## src/rtl/dmem_arbiter.sv

```systemverilog
// dmem_arbiter: two-requester (core, debug) arbiter in front of a single-port
// data memory. Each access runs IDLE -> GRANT -> (RESP) -> IDLE.
// A read returns data and an rvalid pulse two cycles after its grant. A write
// completes during its grant cycle.
// Build option: DMEM_ARB_RR_EN selects round-robin arbitration on a tie.
// When it is undefined, core wins every tie and no pointer register exists.
module dmem_arbiter #(
  parameter int ADDR_W = 8,
  parameter int DATA_W = 32
) (
  input  logic              clk,
  input  logic              rst_n,
  input  logic              core_req,
  input  logic              core_we,
  input  logic [ADDR_W-1:0] core_addr,
  input  logic [DATA_W-1:0] core_wdata,
  output logic              core_gnt,
  output logic              core_rvalid,
  output logic [DATA_W-1:0] core_rdata,
  input  logic              dbg_req,
  input  logic              dbg_we,
  input  logic [ADDR_W-1:0] dbg_addr,
  input  logic [DATA_W-1:0] dbg_wdata,
  output logic              dbg_gnt,
  output logic              dbg_rvalid,
  output logic [DATA_W-1:0] dbg_rdata,
  output logic [ADDR_W-1:0] mem_address,
  output logic [DATA_W-1:0] mem_data,
  output logic              mem_wren,
  input  logic [DATA_W-1:0] mem_q
);

  // state | meaning
  // IDLE  | waiting for a request; the winner is latched on the edge
  // GRANT | one-cycle grant; the memory sees the latched access
  // RESP  | read data arrives from memory and is registered at the closing edge
  localparam logic [1:0] IDLE  = 2'd0;
  localparam logic [1:0] GRANT = 2'd1;
  localparam logic [1:0] RESP  = 2'd2;

  logic [1:0]        state_q, state_d;
  logic              id_q, id_d;          // 0 = core, 1 = dbg
  logic              we_q, we_d;
  logic [ADDR_W-1:0] addr_q, addr_d;
  logic [DATA_W-1:0] wdata_q, wdata_d;
  logic [DATA_W-1:0] core_rdata_q, core_rdata_d;
  logic [DATA_W-1:0] dbg_rdata_q, dbg_rdata_d;
  logic              core_rvalid_q, core_rvalid_d;
  logic              dbg_rvalid_q, dbg_rvalid_d;
  logic              win_dbg;

`ifdef DMEM_ARB_RR_EN
  logic prio_q, prio_d;                  // requester preferred on the next tie (0 = core)

  // Tie goes to whichever requester did not win last time
  always_comb begin
    win_dbg = dbg_req & (~core_req | prio_q);
    prio_d  = prio_q;
    if (state_q == IDLE && (core_req || dbg_req)) prio_d = ~win_dbg;
  end

  // Round-robin pointer, starts out preferring core
  always_ff @(posedge clk or negedge rst_n) begin
    if (!rst_n) prio_q <= 1'b0;
    else        prio_q <= prio_d;
  end
`else
  // Fixed priority: core always wins a tie
  always_comb begin
    win_dbg = dbg_req & ~core_req;
  end
`endif

  // Next-state logic and capture of the winning request
  always_comb begin
    state_d       = state_q;
    id_d          = id_q;
    we_d          = we_q;
    addr_d        = addr_q;
    wdata_d       = wdata_q;
    core_rdata_d  = core_rdata_q;
    dbg_rdata_d   = dbg_rdata_q;
    core_rvalid_d = 1'b0;
    dbg_rvalid_d  = 1'b0;
    case (state_q)
      IDLE: begin
        if (core_req || dbg_req) begin
          state_d = GRANT;
          id_d    = win_dbg;
          we_d    = win_dbg ? dbg_we    : core_we;
          addr_d  = win_dbg ? dbg_addr  : core_addr;
          wdata_d = win_dbg ? dbg_wdata : core_wdata;
        end
      end
      GRANT: state_d = we_q ? IDLE : RESP;
      RESP: begin
        state_d = IDLE;
        if (id_q) begin
          dbg_rdata_d  = mem_q;
          dbg_rvalid_d = 1'b1;
        end else begin
          core_rdata_d  = mem_q;
          core_rvalid_d = 1'b1;
        end
      end
      default: state_d = IDLE;
    endcase
  end

  // State and datapath registers; reset aborts any access in flight
  always_ff @(posedge clk or negedge rst_n) begin
    if (!rst_n) begin
      state_q       <= IDLE;
      id_q          <= 1'b0;
      we_q          <= 1'b0;
      addr_q        <= '0;
      wdata_q       <= '0;
      core_rdata_q  <= '0;
      dbg_rdata_q   <= '0;
      core_rvalid_q <= 1'b0;
      dbg_rvalid_q  <= 1'b0;
    end else begin
      state_q       <= state_d;
      id_q          <= id_d;
      we_q          <= we_d;
      addr_q        <= addr_d;
      wdata_q       <= wdata_d;
      core_rdata_q  <= core_rdata_d;
      dbg_rdata_q   <= dbg_rdata_d;
      core_rvalid_q <= core_rvalid_d;
      dbg_rvalid_q  <= dbg_rvalid_d;
    end
  end

  assign core_gnt    = (state_q == GRANT) & ~id_q;
  assign dbg_gnt     = (state_q == GRANT) &  id_q;
  assign mem_wren    = (state_q == GRANT) &  we_q;
  assign mem_address = addr_q;
  assign mem_data    = wdata_q;
  assign core_rvalid = core_rvalid_q;
  assign dbg_rvalid  = dbg_rvalid_q;
  assign core_rdata  = core_rdata_q;
  assign dbg_rdata   = dbg_rdata_q;

endmodule

```

## config.mk

```make
export PLATFORM = asap7
export DESIGN_NAME = dmem_arbiter
export DESIGN_NICKNAME = d
export VERILOG_FILES = /design/src/rtl/dmem_arbiter.sv
export SDC_FILE = /design/constraint.sdc
export NUM_CORES = 1
export LEC_CHECK = 0
export BUFFER_PORTS_ARGS = -buffer_cell BUFx2_ASAP7_75t_R
export CAP_MARGIN = 10
export CORE_UTILIZATION = 40
export CORNER = TC
export CTS_CLUSTER_SIZE = 12
export DETAILED_ROUTE_END_ITERATION = 8
export PLACE_DENSITY_LB_ADDON = 0.2
export SLEW_MARGIN = 20
export SYNTH_ARGS = -nofsm -noshare
export SYNTH_HDL_FRONTEND = slang
export SYNTH_SLANG_ARGS = --single-unit
```

## constraint.sdc

```tcl
# times in ps, capacitances in fF
create_clock -name clk -period 240 [get_ports clk]
set_input_delay 48 -clock clk [delete_from_list [all_inputs] [get_ports clk]]
set_output_delay 48 -clock clk [all_outputs]
set_load 1 [all_outputs]
```

# After elaboration in Yosys (flattened, before gate mapping)
# Index checks and enable logic that the tools add are counted.
# op_classes
bitwise_logic,6
eq_ne,3
n_mux,10
n_reduce_logical,5
# op_table
op,count
$mux W32,1
$mux W8,1
$reduce_and A2 Y1,3
$mux W1,5
$and A1 B1 Y1,4
$mux W2,2
$pmux W2 S2,1
$eq A2 B1 Y1 const B,1
$eq A2 B2 Y1 const B,1
$logic_not A2 Y1,1
$ne A2 B2 Y1 const B,1
$not A1 Y1,2
$logic_or A1 B1 Y1,1
# totals
regBits,110
inputBits,118

# Logic depth before layout (Yosys ltp)
# Gate-level depths: netlist of run 1.
# depth
depth_word,3
depth_mapped,7
ltp_nobuf,5

# Least setup slack after synthesis of run 1
# OpenSTA, ideal clock, no wires.
# synth_path
path_kind,register to register
start,reg state_q[0]
end,reg we_q
required_time_ps,215.7
synth_period_minus_slack_ps,233.4
path_slack_ps,6.6
stages_incl_launch_ff,8
arrival_time_ps,209.2
setup_ps,24.3
cell_sequence,DFFASRHQNx1 -> BUFx6f -> AND2x4 -> OAI21x1 -> INVx2 -> BUFx6f -> OA211x2 -> AOI21x1
# synth_via
elab_chain_cells,2
# synth_rtl
item,line_no,rtl
start: declaration,41,"logic [1:0] state_q, state_d;"
start signal: assignment,123,state_q <= state_d;
$logic_not A2 Y1,85,case (state_q)
$reduce_and A2 Y1 (no source line),n/a,
end signal: assignment,125,we_q <= we_d;
end: declaration,43,"logic we_q, we_d;"
# No other way between the ends.
# A chain may end at the register's enable or synchronous reset.

# Worst setup path in the final report of run 1
# layout_path
start,reg state_q[0]
end,out core_gnt
# layout_via
elab_chain_cells,2
# layout_rtl
item,line_no,rtl
$eq A2 B1 Y1,135,assign core_gnt = (state_q == GRANT) & ~id_q;
$and A1 B1 Y1,135,
end: declaration,17,"output logic core_gnt,"
# No other way between the ends.

==> results of run 1 <==
layout make-up:
class / instances / area, um2
clock inverters: 5 / 0.5249
clock buffers: 11 / 1.064
flip-flops and latches: 110 / 41.70
inverters: 114 / 5.074
well taps: 104 / 3.033
multi-input cells: 302 / 29.44
repair inverters: 1 / 0.05832
fillers: 1152 / 90.47
repair buffers: 269 / 21.71
tie cells: 110 / 4.811
layout by cell type (no fill, tap or decap), types with 2 or more instances in the layout:
| cell | count |
|---|---|
| BUFx2 | 227 |
| INVx1 | 112 |
| OA21x2 | 110 |
| DFFASRHQNx1 | 110 |
| TIEHIx1 | 110 |
| AO21x1 | 70 |
| OR2x2 | 40 |
| AND4x1 | 32 |
| OR4x1 | 32 |
| BUFx3 | 20 |
| BUFx6f | 18 |
| BUFx4 | 11 |
| AND3x1 | 6 |
| INVx5 | 3 |
| AOI21x1 | 3 |
| BUFx10 | 3 |
| OA31x2 | 2 |
| NAND2x1 | 2 |
| INVx4 | 2 |
stage by stage:
stage | util | total power [mW] | setup TNS (ps) | instance area (um2) | setup WS (ps)
floorplan | - | 2.045 | 0 | 84.65 | 6.559
global route | 0.5428 | 2.960 | -280.7 | 107.4 | -39.02
CTS | 0.5393 | 2.834 | -100.0 | 106.7 | -34.40
detailed placement | 0.5243 | 2.506 | -23.44 | 103.8 | -3.199
global placement | 0.5243 | 2.498 | -1.799 | 103.8 | -0.4927
finish | 0.5428 | 2.848 | -90.97 | 107.4 | -32.53
sequential cells by signal, indices dropped and copies added (netlist names):
register     cells
core_rdata      32
dbg_rdata       32
mem_data        32
mem_address      8
state_q          2
core_rvalid      1
dbg_rvalid       1
id_q             1
we_q             1
power breakdown:
part           internal [mW]  leakage, nW  switching (mW)
sequential             0.928         19.6          0.0795
clock                 0.0898         1.88           0.188
combinational          0.835         53.6           0.727
repair_timing:
item / in CTS / in global routing
pin swaps: 2 / 8
gates cloned: 3 / 2
gates resized for setup: 12 / 14
hold buffers: 3 / 0
setup buffers: 9 / 2
endpoints found under the hold margin: 25 / 0
endpoints found under the setup margin: 64 / 62
metal layers:
layer | part of all wire | wire, um | vias to the layer above
M7 | 0 | 0 | -
M6 | 0 | 0 | 0
M5 | 0.044 | 88 | 0
M4 | 0.15 | 301 | 104
M3 | 0.43 | 854 | 483
M2 | 0.37 | 739 | 3441
M1 | - | - | 2465
critical path, cell delays in order, from the launching register on:
cell	delay, ps
DFFASRHQNx1	69
BUFx10	30
INVx5	8
AND3x1	29
BUFx3	20
worst paths after layout:
check,startpoint,end,cells after the start
max reg2reg,state_q[1],mem_address[5],7
min,mem_q[16],core_rdata[16],3
min in group asynchronous,rst_n,dbg_rdata[28],3
max in group asynchronous,rst_n,we_q,4
min reg2reg,we_q,we_q,1
max,state_q[0],core_gnt,4
cell families (layout without fill, tap and decap cells):
| family | count (synthesis) | in the layout |
|---|---|---|
| flip-flops | 110 | 110 |
| AND/OR/NAND/NOR | 115 | 115 |
| other | 1 | 110 |
| buffers and inverters | 163 | 400 |
| AO/OA/AOI/OAI | 187 | 187 |
==> results.md, run 1 <==
* Slew margin rel. at 0.7025
* Row count at 52
* Die H at 16.13 um
* Required time of the critical path at between 150 and 200 ps
* Placed cell count at 993
* Synth async-reset ratio at 1.000
* Area growth, synth to finish at 34.46%
* Syn Inst Count at around 580
* CTS tree: done
* GRT Total Usage at 0.09101
* Yosys top cell by area: DFFASRHQNx1
* Top-count cell post-synth: INVx1
* CTS clk-pin slew, worst paths at ~34 ps
* Grt ovf at 0
* M4 Usage GRT at 0.05341
* Hpwl dp at around 1500 um
* VDD IR-drop max at 6906 uV
* M3 Usage GRT at 0.1597
* Nets at around 1.0k
* IO buf count at 226
* Pins Over Slew Limit at 0
* Post-synthesis adder-cell area fraction at 0
* DIE WIDTH at around 16 um
* Run status: finished with violations
* Commonest cells in the netlist: 113 x INVx1, 110 x DFFASRHQNx1, 110 x OA21x2, 70 x AO21x1, 47 x BUFx2
* Die ar. at roughly 260 um2
* Simple-gate area share of the yosys netlist at 0.1383
* Post-route insts no fill at 1,026
* Crit path kind: reg -> out
* Fin Hold WS at between 9 and 10 ps
* Leakage at around 75 nW
* Final Hold Vio Count at 0
* Post-synthesis compound-gate area fraction at 0.2300
* Main synth FF type: DFFASRHQNx1
* CORE AREA at 197.9 um2
* Antenna viol nets, final at 0
* First-pass GRT wire length at about 3000 um
* Mean post-synth cell area at 0.1387 um2
* Top-area cell type share of the netlist area at 0.5220
* Layer carrying the most global-route usage: M2
* Fin crit period at about 270 ps
* Max_cap viols at 0
* DRC violations left at 0
* FF+latch count, synth at 110
* Critical path launch point type: flip-flop
* ANT cells at 0
* Root buffer cell: BUFx4
* DR WL/cell at roughly 1.9 um
* Final period util at 1.136
* Post-synthesis xor/xnor area fraction at 0
* Worst-Skew Late Latency at roughly 67 ps
* RSZ-0062 raised after global routing: yes
* Fmax at about 3700 MHz
* Cell variety after synth at 19
* Max FO, Critical Path at 5
* Drt total wl at about 2000 um
* Final WS setup at -32.53 ps
* Largest net degree at the start of global routing at 44
* Setup violators final at 4
* Clk_skew at approximately 4.2 ps
* Seq/Total Area, Yosys at 0.5220
* Number of iterations in the first detailed-routing pass at 4
* Gpl congestion at 0.5507
* Ports at between 200 and 250
* Initial Util at 0.4037
* Violated checks: negative setup slack
* Slew @ Worst Pin at roughly 95 ps
* WP data arrival at between 200 and 250 ps
* Share of cells above drive strength 1 at 0.4805
* Worst setup EP type: output port
* R2r setup slk at -0.6 ps
* Routed vias at 6,493
* Hold WC Path Type: in -> reg
* M2 usage at 0.2086
* H-tree Lvls at 3
* Main combinational cell family by area after synthesis: compound AO/OA/AOI/OAI gates
* Max Buffers Root-to-Sink at 2
* CTS Buf Count at 9
* Via density at 6.328
* P per Cell Area at 26,510 nW/um2
* Mapped cell area at roughly 80 um2
* Initial DRC count at 130
* Synth warn at 1
* Clock sinks at 110
* Number of global-route vias before repair at about 6k
* Synth top area cells: DFFASRHQNx1 52%, OA21x2 14%, AO21x1 7.7%, INVx1 6.2%, OR2x2 4.4%
(Power assumes the default switching activity.)
==> inputs of run 2 (changes only) <==
--- a/config.mk
+++ b/config.mk
@@ -11,6 +11,7 @@
 export CORNER = TC
 export CTS_CLUSTER_SIZE = 12
 export DETAILED_ROUTE_END_ITERATION = 8
+export MAX_ROUTING_LAYER = M5
 export PLACE_DENSITY_LB_ADDON = 0.2
 export SLEW_MARGIN = 20
 export SYNTH_ARGS = -nofsm -noshare
==> constraint.sdc (replaced) <==
# times in ps, capacitances in fF
create_clock -name clk -period 240 [get_ports clk]
set_input_delay 12 -clock clk [delete_from_list [all_inputs] [get_ports clk]]
set_output_delay 12 -clock clk [all_outputs]
set_load 1 [all_outputs]
==> results.md, run 2 (same netlist as run 1, synthesis figures left out) <==
* Hpwl dp at 1432 um
* WHS Path Cells at 5
* Initial Util at 0.4037
* Share of cells above drive strength 1 at 0.5707
* IO buf count at roughly 230
* Final Hold Vio Count at 0
* Number of global-route vias before repair at 7,285
* CTS clk-pin slew, worst paths at 34 ps
* CTS tree: done
* Hold WC Path Type: in -> reg
* Buffers & Inverters on Critical Path at 2
* Area growth, synth to finish at 52.97%
* Fmax at ~4000 MHz
* Cell Chain, Critical Path: INVx1, AND3x1, BUFx3
* Crit path kind: reg -> out
* ANT cells at 0
* Number of iterations in the first detailed-routing pass at 4
* Commonest cells after routing, fill and taps aside: 419 x BUFx2, 112 x INVx1, 110 x OA21x2, 110 x DFFASRHQNx1, 110 x TIEHIx1
* CORE AREA at between 150 and 200 um2
* Worst Hold Launch: mem_q[16]
* Setup violators final at 29
* Max_cap viols at 0
* Slowest cell on the critical path: DFFASRHQNx1
* Fin Hold WS at about 7.3 ps
* Sink of the worst hold path: core_rdata[16]
* First-pass GRT wire length at 3573 um
* Final period util at 1.031
* Worst setup EP type: output port
* RSZ-0062 raised after global routing: yes
* Util after Layout at 0.6175
* DIE WIDTH at around 16 um
* Leading cell type in the layout, fill and taps excluded: BUFx2
* Largest net degree at the start of global routing at 43
* Required time of the critical path at approximately 230 ps
* Final WS setup at -7.450 ps
* Critical path launch point type: flip-flop
* H-tree Lvls at 3
* Final instance area at 122.2 um2
* DRC violations left at 0
* Nets at 1,231
* Final Power at between 2 and 3 mW
* Fin crit period at between 200 and 250 ps
* Max incr delay on CP at between 80 and 90 ps
* Die H at about 16 um
* Root buffer cell: BUFx4
* Routed vias at ~7.5k
* Crit path depth at 3
* Drt total wl at roughly 2300 um
* Run status: finished with violations
* Worst-Skew Late Latency at 67 ps
* VDD IR-drop max at 6326 uV
* Slew margin rel. at 0.5927
* Clk_skew at about 4.7 ps
* Placed instance area at around 100 um2
* Violated checks: negative setup slack
* GRT Total Usage at 0.1382
* CTS Buf Count at 9
* Top Family by Delay on Critical Path: flip-flops
* Reg-to-Reg Start: state_q[1]
* M3 wire length at roughly 1000 um
* Grt ovf at 0
* Gpl congestion at 0.5945
* Pins Over Slew Limit at 0
* M2 WL at between 800 and 900 um
* # fillers at 1,086
* M4 routed wirelength at 272 um
* RR Endpoint: mem_address[2]
* Max FO, Critical Path at 4
* P per Cell Area at 24,180 nW/um2
* R2r setup slk at -3 ps
* Initial DRC count at between 100 and 150
* Leakage at 89.14 nW
* Max Buffers Root-to-Sink at 2
* Row count at 52
* Via density at approximately 6.1
* Clock sinks at 110
* Die ar. at 260.2 um2
* Worst reg2reg path depth at 7
* Ports at around 230
* Slew @ Worst Pin at about 130 ps
* Final TNS setup at -64.00 ps
* WP data arrival at around 240 ps
* Antenna viol nets, final at 0
* DR WL/cell at between 1.5 and 2 um
-- run 2: area by class of cell --
class / count / area, um2 / area share
Clock inverter: 6 / 0.7436 / 0.006085
Tap cell: 104 / 3.033 / 0.02482
Multi-Input combinational cell: 302 / 29.42 / 0.2408
Tie cell: 110 / 4.811 / 0.03937
Inverter: 114 / 5.074 / 0.04152
Sequential cell: 110 / 41.70 / 0.3412
Timing Repair Buffer: 466 / 36.32 / 0.2972
Clock buffer: 10 / 1.094 / 0.008949
-- run 2: per-layer routing --
layer  GRT usage  share of wire
M7             -              0
M6             -              0
M5       0.04066          0.052
M4       0.04275           0.12
M3        0.2032           0.45
M2        0.2366           0.37
-- run 2: power by group --
group	internal (mW)	switching (mW)	total (mW)
sequential	0.928	0.0820	1.01
combinational	0.901	0.760	1.66
clock	0.0956	0.188	0.283
total	1.92	1.03	2.95
-- run 2: worst reg2reg max path: cells and delay by family, from the launching register on --
kind	cells	stage delay (ps)
buffers and inverters	3	81
DFF	1	71
AOI/OAI and AO/OA	2	38
and+or+nand+nor	2	39
-- run 2: worst max path at each step --
stage,slack [ps],start,endpoint
after floorplan,7,state_q[0],we_q
after detailed placement,-9,state_q[1],dbg_rdata[6]
after global placement,-5,state_q[1],dbg_rdata[6]
final,-7,id_q,dbg_gnt
after CTS,-8,state_q[0],dbg_gnt
after global routing,-18,state_q[0],dbg_gnt
-- run 2: per-stage QoR --
| step | setup WS (ps) | cells |
|---|---|---|
| 2_1_floorplan | 6.559 | 685 |
| 3_3_place_gp | -5.359 | 988 |
| 3_5_place_dp | -9.282 | 988 |
| 4_1_cts | -8.339 | 1217 |
| 5_1_grt | -17.55 | 1222 |
| 6_report | -7.450 | 1222 |
-- run 2: repair_timing --
| item | in CTS | in global routing |
|---|---|---|
| pin swaps | 2 | 2 |
| gates cloned | 8 | 1 |
| resized for setup | 34 | 1 |
| setup endpoints to repair | 37 | 77 |
| endpoints found under the hold margin | 135 | 0 |
| setup buffers | 10 | 4 |
| hold buffers | 196 | 0 |
==> inputs of run 3 (changes only) <==
--- a/config.mk
+++ b/config.mk
@@ -7,6 +7,7 @@
 export LEC_CHECK = 0
 export BUFFER_PORTS_ARGS = -buffer_cell BUFx2_ASAP7_75t_R
 export CAP_MARGIN = 10
+export CORE_MARGIN = 3
 export CORE_UTILIZATION = 40
 export CORNER = TC
 export CTS_CLUSTER_SIZE = 12
==> constraint.sdc (replaced) <==
# times in ps, capacitances in fF
create_clock -name clk -period 310 [get_ports clk]
set_input_delay 15.5 -clock clk [delete_from_list [all_inputs] [get_ports clk]]
set_output_delay 15.5 -clock clk [all_outputs]
set_load 1 [all_outputs]
==> results.md, run 3 (same netlist as run 1, synthesis figures left out) <==
* Run status: completed
* First-pass GRT wire length at approximately 3700 um
* Switching power total at 0.7731 mW
* Die H at around 20 um
* Commonest cells after routing, fill and taps aside: 393 x BUFx2, 112 x INVx1, 110 x OA21x2, 110 x DFFASRHQNx1, 110 x TIEHIx1
* Clock sinks at 110
* P per Cell Area at roughly 19,000 nW/um2
* Number of iterations in the first detailed-routing pass at 4
* DRC violations left at 0
* VDD IR-drop max at slightly below 5000 uV
* Slew @ Worst Pin at about 140 ps
* Gpl congestion at approximately 0.56
* Pins Over Slew Limit at 0
* Max_cap viols at 0
* CORE AREA at approximately 190 um2
* Largest net degree at the start of global routing at 66
* Final period util at 0.9464
* Fin Hold WS at between 7 and 8 ps
* Setup violators final at 0
* Drt total wl at 2481 um
* Initial Util at 0.4116
* Clock share of power at 0.107
* FF+latch area at 41.70 um2
* Grt ovf at 0
* Hold WC Path Type: in -> reg
* GRT Total Usage at 0.09429
* Slew margin rel. at 0.5477
* Worst setup EP type: output port
* Root buffer cell: BUFx4
* Fmax at about 3400 MHz
* CTS Buf Count at 9
* Row count at 51
* Critical path launch point type: flip-flop
* DIE WIDTH at 20.13 um
* Worst-Skew Late Latency at around 67 ps
* IO buf count at between 200 and 250
* Leading cell type in the layout, fill and taps excluded: BUFx2
* Max Buffers Root-to-Sink at 2
* Area of the multi-input gates at 29.42 um2
* Leakage at 81.81 nW
* # fillers at around 1.1k
* CTS clk-pin slew, worst paths at roughly 32 ps
* Required time of the critical path at between 200 and 300 ps
* Via density at between 5 and 6
* Die ar. at a little over 400 um2
* Ports at ~230
* DR WL/cell at 2.128 um
* Nets at around 1.2k
* Sequential Power Share at 0.355
* H-tree Lvls at 3
* Combinational Power Share at 0.538
* Routed vias at 6,992
* Max FO, Critical Path at 25
* Final Hold Vio Count at 0
* Share of cells above drive strength 1 at 0.5489
* Crit path kind: reg -> out
* Initial DRC count at around 140
* ANT cells at 0
* Fin crit period at between 200 and 300 ps
* Area growth, synth to finish at 46.36%
* Number of global-route vias before repair at about 6.5k
* Hpwl dp at between 1500 and 2000 um
* CTS tree: done
* Sw Share at 0.3516
* Antenna viol nets, final at 0
* Int Power at roughly 1.4 mW
* WP data arrival at 278 ps
* Clk_skew at between 4 and 5 ps
* Final TNS setup at 0 ps
* RSZ-0062 raised after global routing: no
run 3: critical path, stage by stage (launching register included):
cell and delay (ps):
DFFASRHQNx1 76, BUFx10 36, INVx2 17, BUFx6f 30, AND3x1 29, BUFx2 21
run 3: final cells by class:
| cell class | instances | share of cell area |
|---|---|---|
| inverters | 114 | 0.04290 |
| clock inverters | 4 | 0.007233 |
| repair buffers | 412 | 0.2630 |
| well taps | 102 | 0.02544 |
| clock buffers | 12 | 0.01197 |
| multi-input cells | 302 | 0.2517 |
| flip-flops and latches | 110 | 0.3567 |
| tie cells | 110 | 0.04115 |
run 3: final timing paths:
| kind | from | end | slack, ps | depth (start not counted) |
|---|---|---|---|---|
| min in group asynchronous | rst_n | dbg_rdata[20] | 13 | 5 |
| max in group asynchronous | rst_n | core_rdata[13] | 245 | 5 |
| setup / recovery | state_q[0] | dbg_gnt | 17 | 5 |
| setup reg to reg | state_q[0] | we_q | 21 | 7 |
| hold / removal | dbg_req | state_q[0] | 7 | 4 |
| hold reg to reg | core_rdata[22] | core_rdata[22] | 68 | 2 |
run 3: per-layer routing:
metal	track usage	up-vias	routed length [um]
M7	-	-	0
M6	-	0	0
M5	0.02686	0	145
M4	0.05840	109	458
M3	0.1224	491	977
M2	0.1524	3643	900
M1	-	2749	-
run 3: timing repair:
action	4_1_cts	5_1_grt
endpoints found under the setup margin	2	1
hold buffers	167	0
hold endpoints to repair	217	0
setup buffers	0	1
cloned	0	1
gates resized for setup	8	1
run 3: power groups by stage:
stage / clock network (mW) / logic, mW / registers, mW
CTS: 0.241 / 1.20 / 0.782
detailed placement: 0 / 1.14 / 0.795
global placement: 0 / 1.14 / 0.793
floorplan: 0 / 0.795 / 0.788
global route: 0.253 / 1.26 / 0.793
finish: 0.235 / 1.18 / 0.782
run 3: metrics by stage:
step	utilization	std cells	power, mW	setup WS (ps)	instance area [um2]
after detailed placement	0.5262	981	1.935	42.40	102.1
after floorplan	-	685	1.583	76.56	84.65
final	0.6024	1166	2.199	16.62	116.9
after CTS	0.6012	1164	2.220	10.05	116.7
after global routing	0.6024	1166	2.310	3.549	116.9
after global placement	0.5262	981	1.929	46.49	102.1
